<file path="config.mk">
export PLATFORM = asap7
export DESIGN_NAME = cache_mem_arbiter
export DESIGN_NICKNAME = d
export VERILOG_FILES = /design/src/rtl/cache_mem_arbiter.sv
export SDC_FILE = /design/constraint.sdc
export NUM_CORES = 1
export LEC_CHECK = 0
export BUFFER_PORTS_ARGS = -buffer_cell BUFx2_ASAP7_75t_R
export CORE_MARGIN = 1
export CORE_UTILIZATION = 36
export CORNER = BC
export DETAILED_ROUTE_END_ITERATION = 8
export PLACE_DENSITY_LB_ADDON = 0.1
export REMOVE_ABC_BUFFERS = 1
export SKIP_LAST_GASP = 1
export SYNTH_ARGS = -nofsm -noshare
export SYNTH_HDL_FRONTEND = slang
export SYNTH_SLANG_ARGS = --single-unit
</file>
<file path="constraint.sdc">
# times in ps, capacitances in fF
create_clock -name clock_i -period 146 [get_ports clock_i]
set_input_delay 7.3 -clock clock_i [delete_from_list [all_inputs] [get_ports clock_i]]
set_output_delay 7.3 -clock clock_i [all_outputs]
set_load 1 [all_outputs]
</file>
<file path="src/rtl/cache_mem_arbiter.sv">
// Shares one burst-read memory port between the icache and dcache.
// Ownership is granted per line fill, and priority alternates after each completed burst.
module cache_mem_arbiter #(
    parameter int ADDR_WIDTH = 16,
    parameter int DATA_WIDTH = 32,
    parameter int BURST_LOG2 = 4
) (
    input  logic                  clock_i,
    input  logic                  reset_ni,
    input  logic                  i_read_i,
    input  logic [ADDR_WIDTH-1:0] i_addr_i,
    output logic                  i_full_o,
    output logic                  i_ready_o,
    output logic [DATA_WIDTH-1:0] i_data_o,
    input  logic                  d_read_i,
    input  logic [ADDR_WIDTH-1:0] d_addr_i,
    output logic                  d_full_o,
    output logic                  d_ready_o,
    output logic [DATA_WIDTH-1:0] d_data_o,
    output logic                  read_o,
    input  logic                  full_i,
    input  logic                  ready_i,
    output logic [ADDR_WIDTH-1:0] addr_o,
    input  logic [DATA_WIDTH-1:0] data_i,
    output logic                  busy_o,
    output logic                  grant_o,
    output logic [1:0]            state_o
);

    typedef enum logic [1:0] {IDLE = 2'd0, ISSUE = 2'd1, BURST = 2'd2} state_t;

    localparam logic [ADDR_WIDTH-1:0] LINE_MASK =
        {{(ADDR_WIDTH-BURST_LOG2){1'b1}}, {BURST_LOG2{1'b0}}};

    state_t                state_q, state_d;
    logic                  grant_q, grant_d;
    logic                  prio_q, prio_d;
    logic                  read_q, read_d;
    logic [ADDR_WIDTH-1:0] addr_q, addr_d;
    logic [BURST_LOG2-1:0] cnt_q, cnt_d;
    logic                  winner;

    always_ff @(posedge clock_i or negedge reset_ni) begin
        if (!reset_ni) begin
            state_q <= IDLE;
            grant_q <= 1'b0;
            prio_q  <= 1'b0;
            read_q  <= 1'b0;
            addr_q  <= '0;
            cnt_q   <= '0;
        end else begin
            state_q <= state_d;
            grant_q <= grant_d;
            prio_q  <= prio_d;
            read_q  <= read_d;
            addr_q  <= addr_d;
            cnt_q   <= cnt_d;
        end
    end

    // A lone requester wins outright; prio only breaks ties.
    assign winner = (i_read_i && d_read_i) ? prio_q : d_read_i;

    always_comb begin
        state_d = state_q;
        grant_d = grant_q;
        prio_d  = prio_q;
        read_d  = read_q;
        addr_d  = addr_q;
        cnt_d   = cnt_q;
        unique case (state_q)
            IDLE: begin
                if (i_read_i || d_read_i) begin
                    grant_d = winner;
                    addr_d  = (winner ? d_addr_i : i_addr_i) & LINE_MASK;
                    read_d  = 1'b1;
                    cnt_d   = '0;
                    state_d = ISSUE;
                end
            end
            ISSUE: begin
                if (!full_i) begin
                    read_d  = 1'b0;
                    state_d = BURST;
                end
            end
            BURST: begin
                if (ready_i) begin
                    cnt_d = cnt_q + 1'b1;
                    if (cnt_q == '1) begin
                        state_d = IDLE;
                        prio_d  = ~grant_q;
                    end
                end
            end
            default: state_d = IDLE;
        endcase
    end

    assign busy_o    = (state_q != IDLE);
    assign grant_o   = grant_q;
    assign state_o   = state_q;
    assign read_o    = read_q;
    assign addr_o    = addr_q;
    assign i_full_o  = busy_o | (d_read_i & prio_q);
    assign d_full_o  = busy_o | (i_read_i & ~prio_q);
    assign i_ready_o = ready_i & (state_q == BURST) & ~grant_q;
    assign d_ready_o = ready_i & (state_q == BURST) & grant_q;
    assign i_data_o  = data_i;
    assign d_data_o  = data_i;

endmodule

</file>
# After elaboration in Yosys (flattened, before gate mapping)
# Cells that the tools add are included.
# classes
n_addsub	1
n_mul	0
div	0
magnitude_cmp	0
eq_ne	7
n_shift	0
muxes	13
bitwise_logic	9
reduce_logical	11
# ops
op	count
$mux W16	1
$reduce_and A3 Y1	3
$mux W2	4
$mux W4	2
$ne A2 B2 Y1 const B	4
$pmux W4 S2	1
$pmux W2 S3	1
$reduce_bool A2 Y1	3
$and A1 B1 Y1	5
$add A4 B1 Y4 const B	1
$eq A4 B4 Y1 const B	1
$reduce_and A4 Y1	1
$mux W1	3
$eq A2 B1 Y1 const B	1
$eq A2 B2 Y1 const B	1
$logic_not A2 Y1	1
$not A1 Y1	2
$or A1 B1 Y1	2
$pmux W1 S2	1
$reduce_and A2 Y1	1
$logic_and A1 B1 Y1	1
$logic_or A1 B1 Y1	1
# totals
regBits	21
latchBits	0
mem_bits_rw	0
romBits	0
inputBits	70
out_inout_bits	89
wordCells	47
mem_count	0

# Longest topological paths before layout
# Gate-level depths: netlist of the first run.
# logic_depth
depth_word	4
ltp_mapped	7
depth_no_buf	5

# Worst setup path after synthesis of the first run
# Ideal clock, no wire load.
# synth_path
kind	register -> register
startpoint	register state_q[1] (netlist: state_o[1])
endpoint	register addr_q[10] (netlist: addr_o[10])
setup_time_ps	14.7
t_arrival_ps	155.3
required_time_ps	131.3
setup_slack_ps	-24.0
stages_incl_launch_ff	7
path_buffers	2
cell_sequence	DFFASRHQNx1 > AND2x4 > INVx3 > OR2x2 > BUFx6f > BUFx3 > OA21x2
# synth_via
elab_chain_len	2
# synth_rtl
element	line	source
start, declared	35	state_t state_q, state_d;
start signal, assigned	52	state_q <= state_d;
$logic_not A2 Y1	71	unique case (state_q)
$reduce_and A2 Y1 (no source line)	-	
end signal, assigned	56	addr_q <= addr_d;
end, declared	39	logic [ADDR_WIDTH-1:0] addr_q, addr_d;
# No other way between the ends.
# A chain may end at the register's enable or synchronous reset.

# Worst setup path in the final report of the first run
# layout_path
startpoint	register state_q[1] (netlist: state_o[1])
endpoint	output port i_full_o
# layout_via
elab_chain_len	2
# layout_rtl
element	line	source
$reduce_bool A2 Y1	100	assign busy_o = (state_q != IDLE);
$or A1 B1 Y1	105	assign i_full_o = busy_o | (d_read_i & prio_q);
end, declared	12	output logic i_full_o,
# No other way between the ends.

==> metrics, run 1 <==
vias per cell roughly 6.0; CTS sink cnt 21; Setup Skew about 2.0 ps; GR Overflow Total 0; Die Width about 10 µm; final period utilization 113%; unique cell type count in the Yosys netlist 21; Final ANT Viol Nets 0; slew of the pin with the lowest slew margin between 70 and 80 ps; clock buffer depth 2; Total Die Area ~99 µm²; post-synthesis register bit count 21; area of the multi-input gates 8.14 µm²; total power draw ~0.0013 W; layout cell share with drive strength beyond 1 49.4%; # diodes 0; gpl congestion about 0.56; failing checks setup timing; Cell Count, Final, Fillers Out roughly 300; first-pass GRT wire length between 1000 and 1500 µm; Hold Fails Final Rpt 0; power per standard cell area 48500 mW/mm²; CP Data Arrival Time 157 ps; type of origin of the critical path flop; DP HPWL 617 µm; Nets 318; total wire length about 740 µm; relative slew slack 77.7%; HP Class in -> async; Sequential Power Share a little under a third; Max VDD drop roughly 0.007 V; Core Rows 29; port bufs 50; CP max FO 2; placed cell count 276; Comb power frac 61.2%; Routed wire per std cell ~2.4 µm; crit path time final 164 ps; max-cap viol count 0; CORE AREA 61.7 µm²; CP endpoint kind primary output; pin count of the biggest net entering global routing 22; Worst Path Required 139 ps; wire length on M3 approximately 200 µm; highest clock rate roughly 6.1 GHz; total CTS buffers 3; clock network fraction of design power 7.7%; register area share after synthesis 35.0%; switching share of power between 30% and 40%; static leakage 14.8 nW; Clock transition at path regs 26 ps; clock latency on the worst-skew pair about 34 ps; Mapped Cells slightly above 200; M2 wire length about 200 µm; htree depth 1; Synth-to-Final Area Change 21.7%; Syn. warnings 1; first drt pass iteration count 2; DR vias between 1500 and 2000; I/O pins 159; DRC 0; root buf cell BUFx2; unrepaired setup endpoints after global routing yes; Die Ht between 9 and 10 µm; Slew Viols, Final 0; final worst slack -18.3 ps; Avg Inst Size Synth between 0.1 and 0.15 µm²; outcome finished, violations left; Total GRT Usage under 10%; Routed M4 length 185 µm; fill cell count around 360; Post-Synthesis Cell Area 22.8 µm²; Internal Power 0.000868 W; vias in the first global route around 1800; Net Sw Power approximately 0.00048 W; Reg area 7.96 µm²; WS Path Type reg -> out; initial core utilization a little under two fifths; final setup violation count 24; initial DRC count 21; CTS tree built
## what timing repair did
action,CTS,global route
setup buffers,5,3
endpoints found under the hold margin,37,0
hold buffers,17,0
cloned,1,0
endpoints found under the setup margin,19,26
resized for setup,11,12
pin swaps,2,5
## final cells by class
cell class	instances	share of cell area, %
tie	25	3.95
inverter	20	3.32
sequential	21	28.8
tap	58	6.11
multi-input combinational	86	29.4
clock buffer	4	1.05
timing repair buffer	91	27.4
## per-layer routing
metal  global-route usage (%)  up-vias  part of all wire [%]
M7                          0        -                     0
M6                       4.50       10                   5.2
M5                       8.11       31                    16
M4                       12.0      140                    25
M3                       10.1      120                    27
M2                       14.3      880                    27
M1                          -      634                     -
## power by group through the flow
stage,Combinational (W),Clock (W),Sequential (W)
4_1_cts,0.000774,0.000107,0.000419
3_5_place_dp,0.000684,0,0.000426
3_3_place_gp,0.000682,0,0.000425
5_1_grt,0.000859,0.000113,0.000425
6_report,0.000822,0.000104,0.000418
2_1_floorplan,0.000400,0,0.000442
## final timing paths
kind | slack, ps | start | end | depth (start not counted)
min in group clock_i | 2 | full_i | state_o[1]$_DFFE_PN0P_ | 4
max in group asynchronous | 129 | reset_ni | addr_o[5]$_DFFE_PN0P_ | 3
max reg2reg | -17 | state_o[1]$_DFFE_PN0P_ | addr_o[6]$_DFFE_PN0P_ | 7
min | 0.6 | reset_ni | cnt_q[3]$_DFFE_PN0P_ | 3
max | -18 | state_o[1]$_DFFE_PN0P_ | i_full_o | 6
min reg2reg | 48 | read_o$_DFFE_PN0P_ | read_o$_DFFE_PN0P_ | 2
## cells in the mapped netlist
| cell type | count | share of area (%) |
|---|---|---|
| AO21x1 | 17 | 6.5 |
| BUFx12f | 1 | 1.2 |
| AND3x1 | 13 | 5.0 |
| BUFx6f | 1 | 0.64 |
| NOR2x1 | 4 | 1.5 |
| AND2x4 | 1 | 0.64 |
| BUFx2 | 73 | 23 |
| NAND2x1 | 19 | 7.3 |
| OA21x2 | 14 | 6.3 |
| OAI21x1 | 5 | 2.6 |
| DFFASRHQNx1 | 21 | 35 |
| OR3x1 | 5 | 1.9 |
| AND2x2 | 3 | 1.2 |
| AO32x1 | 1 | 0.51 |
| OR2x2 | 3 | 1.2 |
| TIELOx1 | 1 | 0.19 |
| INVx3 | 1 | 0.32 |
| BUFx3 | 1 | 0.38 |
| INVx1 | 19 | 3.7 |
| OA211x2 | 1 | 0.51 |
| TIEHIx1 | 1 | 0.19 |
## flip-flops by register name, indices dropped and copies added, names as in the netlist
signal and flops:
prio_q 1, read_o 1, addr_o 12, cnt_q 4, grant_o 1, state_o 2
## kinds of logic after synthesis
family,synth area share [%]
simple gates,18.7
flops,35.0
compound gates,16.4
buf+inv,29.5
other cells,0.384
## critical path, cell delays in order, from the launching register on
cell and delay (ps):
DFFASRHQNx1 47, BUFx3 16, AND2x4 14, INVx3 5, BUFx6f 11, AO21x1 15
BUFx3 13
## metrics by stage
step	setup slack, ps	utilization, %	TNS, ps	hold slack, ps	area (µm²)
CTS	-17.5	44.0	-237	1.01	27.2
floorplan	-31.4	-	-443	-9.60	17.9
global route	-24.9	44.9	-428	1.51	27.7
finish	-18.3	44.9	-289	0.639	27.7
global placement	-4.21	40.3	-10.6	14.6	24.9
detailed placement	-5.64	40.3	-15.1	14.6	24.9
## cells in the final DEF, fill, tap and decap left out, drive strengths merged
master	netlist	final
OAI21	5	5
NOR2	4	4
OA211	1	1
OA21	14	14
DFFASRHQN	21	21
BUF	76	95
NAND2	19	19
TIELO	1	4
AND3	13	13
INV	20	20
TIEHI	1	21
AND2	4	4
AO21	17	17
AO32	1	1
OR2	3	3
OR3	5	5
Power figures use the tool's default switching activity.
==> run 2: changes to the inputs <==
Settings changed: ABC_AREA from default to 1, CORE_UTILIZATION 36 to 37.
==> metrics, run 2 <==
Worst path slowest cell DFFASRHQNx1; Die Width 10.1 µm (+1.5%); Avg Inst Size Synth 0.115 µm² (+3.7%); initial DRC count 24 (+14%); relative slew slack 77.1% (-0.62 points); final period utilization 112% (-0.59 points); power per standard cell area 45100 mW/mm² (-7.1%); Total Die Area 102 µm² (+3.1%); CORE AREA 63.0 µm² (+2.1%); final setup violation count 22 (-8.3%); unique cell type count in the Yosys netlist 22 (+4.8%); depth of the most critical reg-to-reg path 7 (unchanged); cell family with most CP delay flip-flops; final worst slack -17.4 ps (+0.855 ps); Worst Path Required 139 ps (about the same); Critical Path Stages 6 (unchanged); first-pass GRT wire length 1080 µm (+3.8%); buffers plus inverters on the worst setup path 3 (-1); count leader, synth BUFx2; WS Path Type reg -> out; most frequent cells in the layout BUFx2, OAI21x1, INVx1; Cell Chain, Critical Path BUFx3, NOR2x2, NAND2x2, BUFx6f, NOR2x2, BUFx3; asr flop ratio synth 100% (unchanged); max-cap viol count 0 (unchanged); Final ANT Viol Nets 0 (unchanged); placed cell count 285 (+3.3%); Die Ht 10.1 µm (+1.5%); first drt pass iteration count 2 (unchanged); highest clock rate 6.12 GHz (+0.52%); DP HPWL 618 µm (+0.16%); Post-Synthesis Cell Area 24.3 µm² (+6.7%); Nets 365 (+15%); slew of the pin with the lowest slew margin 73.4 ps (+1.98 ps); Syn. warnings 1 (unchanged); layout cell share with drive strength beyond 1 55.1% (+5.7 points); DR vias 1942 (+7.0%); clock latency on the worst-skew pair 34 ps (about the same); failing checks setup timing; CP Data Arrival Time 156 ps (about the same); crit path time final 163 ps (-0.855 ps); CTS sink cnt 21 (unchanged); DRC 0 (unchanged); Max VDD drop 0.0107 V (+57%); CP endpoint kind primary output; Synth-to-Final Area Change 38.2%; I/O pins 159 (unchanged); total CTS buffers 3 (unchanged); unrepaired setup endpoints after global routing yes; initial core utilization 38.6% (+1.7 points); leading post-synthesis cells by cell area DFFASRHQNx1, BUFx2, OAI21x1, NOR2x1, NAND2x1; slowest stage delay, CP 47 ps (about the same); static leakage 18.4 nW (+24%); top cells by count, synth BUFx2, OAI21x1, INVx1; vias per cell 5.52 (-7.3%); post-synthesis register bit count 21 (unchanged); pin count of the biggest net entering global routing 22 (unchanged); Setup Skew 2.24 ps (+0.260 ps); outcome finished, violations left; HP Class in -> async; total power draw 0.00151 W (+13%); vias in the first global route 1987 (+11%); GR Overflow Total 0 (unchanged); Cell Count, Final, Fillers Out 352 (+15%); gpl congestion 0.596 (+6.4%); Core Rows 29 (unchanged); clock buffer depth 2 (unchanged); Routed wire per std cell 2.14 µm (-12%); Synth top area share 32.8% (-2.2 points); Total GRT Usage 9.09% (+0.014 points); leading cell type in the layout, fill and taps excluded BUFx2; top_reg_cell synth DFFASRHQNx1; htree depth 1 (unchanged); Slew Viols, Final 0 (unchanged); root buf cell BUFx2; CTS tree built; CP max FO 3 (+1); Clock transition at path regs 26 ps (about the same); setup TNS -218 ps (+71.0 ps); Mapped Cells 211 (+2.9%); Hold Fails Final Rpt 0 (unchanged); # diodes 0 (unchanged); type of origin of the critical path flop; max reg flops 12 (unchanged); biggest area consumer among synthesized cells DFFASRHQNx1; register area share after synthesis 32.8% (-2.2 points); port bufs 50 (unchanged); total wire length 753 µm (+1.3%)
-- run 2: cell types whose count changed after synthesis, moves of 5 or more --
cell,previous run,this run
AND3x1,13,0
AO21x1,17,5
INVx1,19,24
NOR2x1,4,19
NOR2x2,0,5
OA21x2,14,1
OAI21x1,5,31
OR3x1,5,0
-- run 2: layout make-up --
type / count / area, µm²
tie: 25 / 1.09
multi-input combinational: 90 / 10.7
inverter: 26 / 1.24
clock buffer: 4 / 0.292
sequential: 21 / 7.96
timing repair buffer: 128 / 10.5
tap: 58 / 1.69
fill: 382 / 29.4
-- run 2: metal layers --
metal | GRT usage, % | share of wire, % | wire [µm]
M2 | 14.4 | 27 | 203
M3 | 11.3 | 28 | 214
M4 | 11.6 | 26 | 193
M5 | 6.93 | 13 | 101
M6 | 4.40 | 5.2 | 39
M7 | 0 | 0.13 | 1
-- run 2: cell families after synthesis --
family                 Yosys count  share of synthesized area (%)
buffers and inverters           98                           27.4
other                            2                          0.360
AND/OR/NAND/NOR                 51                           21.2
XOR/XNOR                         1                          0.660
flip-flops                      21                           32.8
AO/OA/AOI/OAI                   38                           17.6
-- run 2: through the flow --
step / hold slack [ps] / setup slack, ps / utilization [%] / instance area [µm²]
4_1_cts: 0.835 / -21.8 / 51.8 / 32.6
3_3_place_gp: 14.6 / 0.0602 / 42.7 / 26.9
5_1_grt: 0.675 / -22.9 / 53.3 / 33.6
6_report: 0.0332 / -17.4 / 53.3 / 33.6
2_1_floorplan: -9.60 / -44.3 / - / 19.9
3_5_place_dp: 14.6 / -0.966 / 42.7 / 26.9
-- run 2: worst min-delay path: stages --
cell   delay, ps
BUFx2         10
BUFx2         11
BUFx2         33
-- run 2: worst paths after layout --
| check | endpoint | slack [ps] | from |
|---|---|---|---|
| max | d_ready_o | -17 | state_o[1]$_DFFE_PN0P_ |
| min | prio_q$_DFFE_PN0P_ | 0.03 | reset_ni |
| max reg2reg | cnt_q[0]$_DFFE_PN0P_ | -14 | state_o[0]$_DFFE_PN0P_ |
| min reg2reg | read_o$_DFFE_PN0P_ | 48 | read_o$_DFFE_PN0P_ |
| max in group asynchronous | addr_o[14]$_DFFE_PN0P_ | 127 | reset_ni |
| min in group clock_i | state_o[1]$_DFFE_PN0P_ | 3 | ready_i |
-- run 2: report_power, final --
group	switching, W	internal, W	total [W]
clock network	0.0000660	0.0000368	0.000103
logic	0.000528	0.000496	0.00102
registers	0.0000508	0.000336	0.000387
total	0.000645	0.000869	0.00151
-- run 2: what timing repair did --
item | CTS | global route
pin swaps | 2 | 4
gates resized for setup | 20 | 7
endpoints found under the hold margin | 36 | 0
cloned | 1 | 0
hold buffers | 53 | 0
endpoints found under the setup margin | 20 | 23
setup buffers | 5 | 4
==> run 3: changes to the inputs <==
Settings changed: CELL_PAD_IN_SITES_DETAIL_PLACEMENT from default to 2, CELL_PAD_IN_SITES_GLOBAL_PLACEMENT from default to 2, CORE_UTILIZATION 37 to 19.
==> metrics, run 3 (same netlist as run 2, synthesis figures left out) <==
initial core utilization 19.5% (-19 points); Clock transition at path regs 17 ps (-9 ps); DP HPWL 657 µm (+6.4%); Total GRT Usage 5.78% (-3.3 points); power per standard cell area 45500 mW/mm² (+0.98%); CORE AREA 124 µm² (+97%); static leakage 19.1 nW (+3.6%); slowest stage delay, CP 44 ps (-2 ps); DR vias 1964 (+1.1%); Cell Chain, Critical Path BUFx3, INVx3, NOR2x2, NAND2x2, BUFx6f, NOR2x2, BUFx3; pin count of the biggest net entering global routing 22 (unchanged); Synth-to-Final Area Change 44.0%; CTS tree built; total power draw 0.00159 W (+5.2%); CP endpoint kind primary output; # diodes 0 (unchanged); Die Ht 13.3 µm (+32%); most frequent cells in the layout BUFx2, OAI21x1, INVx1, BUFx3; initial DRC count 20 (-17%); Final ANT Viol Nets 0 (unchanged); max reg flops 12 (unchanged); CP max FO 3 (unchanged); clock buffer depth 2 (unchanged); unrepaired setup endpoints after global routing yes; total wire length 847 µm (+12%); Max VDD drop 0.0137 V (+28%); Routed wire per std cell 2.22 µm (+3.9%); layout cell share with drive strength beyond 1 56.2% (+1.1 points); first-pass GRT wire length 1220 µm (+13%); max-cap viol count 0 (unchanged); Core Rows 41 (+41%); clock latency on the worst-skew pair 40 ps (+5 ps); Die Width 13.3 µm (+32%); WS Path Type reg -> out; relative slew slack 76.7% (-0.40 points); gpl congestion 0.492 (-18%); outcome finished, violations left; failing checks setup timing; htree depth 1 (unchanged); final setup violation count 22 (unchanged); GR Overflow Total 0 (unchanged); Slew Viols, Final 0 (unchanged); I/O pins 159 (unchanged); final period utilization 117% (+5.4 points); Worst Path Required 139 ps (about the same); HP Class in -> reg; CP Data Arrival Time 164 ps (+8 ps); vias in the first global route 2139 (+7.6%); Setup Skew 2.18 ps (-0.0532 ps); buffers plus inverters on the worst setup path 4 (+1); cell family with most CP delay buffers and inverters; highest clock rate 5.84 GHz (-4.6%); Worst path slowest cell DFFASRHQNx1; setup TNS -286 ps (-68.2 ps); Hold Fails Final Rpt 0 (unchanged); worst hold margin 1.77 ps (+1.74 ps); Nets 370 (+1.4%); CTS sink cnt 21 (unchanged); first drt pass iteration count 2 (unchanged); vias per cell 5.15 (-6.6%); root buf cell BUFx4; DRC 0 (unchanged); slew of the pin with the lowest slew margin 74.6 ps (+1.27 ps); port bufs 50 (unchanged); crit path time final 171 ps (+7.87 ps); total CTS buffers 3 (unchanged); Total Die Area 177 µm² (+73%); final worst slack -25.3 ps (-7.87 ps); type of origin of the critical path flop; leading cell type in the layout, fill and taps excluded BUFx2
==> run 3: cell count changes in the layout (fill, tap and decap cells not counted) <==
cell and delta:
NAND2x1 -1, BUFx3 +2, BUFx2 -2, BUFx6f +3, BUFx4f -1, BUFx4 +3
NAND2x2 +1
==> run 3: per-layer routing <==
metal | vias up | wire [µm] | GRT usage [%]
M4 | 99 | 120 | 4.68
M6 | 16 | 96 | 6.06
M5 | 71 | 62 | 1.92
M3 | 111 | 260 | 7.88
M1 | 724 | - | -
M7 | - | 1 | 0
M2 | 943 | 305 | 11.2
==> run 3: final cells by class <==
class / count / area [µm²]
clock buffers: 4 / 0.379
fillers: 712 / 89.4
inverters: 26 / 1.24
multi-input cells: 90 / 10.8
flip-flops and latches: 21 / 7.96
well taps: 82 / 2.39
tie cells: 25 / 1.09
repair buffers: 133 / 11.1
==> run 3: final timing paths <==
check / start / depth (start not counted) / endpoint / slack (ps)
min in group asynchronous: reset_ni / 4 / addr_o[7]$_DFFE_PN0P_ / 9
min: full_i / 5 / state_o[1]$_DFFE_PN0P_ / 2
max reg2reg: state_o[0]$_DFFE_PN0P_ / 8 / cnt_q[0]$_DFFE_PN0P_ / -18
min reg2reg: read_o$_DFFE_PN0P_ / 2 / read_o$_DFFE_PN0P_ / 47
max in group asynchronous: reset_ni / 4 / state_o[1]$_DFFE_PN0P_ / 119
max: state_o[0]$_DFFE_PN0P_ / 7 / i_ready_o / -25
==> run 3: report_power, final <==
group | total, W | switching [W] | internal, W
registers | 0.000379 | 0.0000417 | 0.000337
logic | 0.00109 | 0.000555 | 0.000530
clock network | 0.000129 | 0.0000704 | 0.0000584
total | 0.00159 | 0.000667 | 0.000926
==> run 3: metrics by stage <==
step                      setup slack [ps]  cell area (µm²)  instances  util [%]
after floorplan                      -44.3             19.9        162         -
after global routing                 -31.8             35.0        381      28.1
after detailed placement             -2.78             27.7        311      22.3
after global placement               -1.73             27.7        311      22.3
final                                -25.3             35.0        381      28.1
after CTS                            -27.7             33.0        377      26.5
==> run 3: worst min-delay path, delay by kind of cell <==
family	cells	cell delay, ps
buf+inv	3	28
simple gates	2	18
==> run 3: timing repair <==
item / in CTS / in global routing
pin swaps: 3 / 2
gates resized for setup: 7 / 26
setup buffers: 7 / 5
hold buffers: 55 / 0
endpoints found under the hold margin: 36 / 0
gates cloned: 0 / 1
setup endpoints to repair: 7 / 26
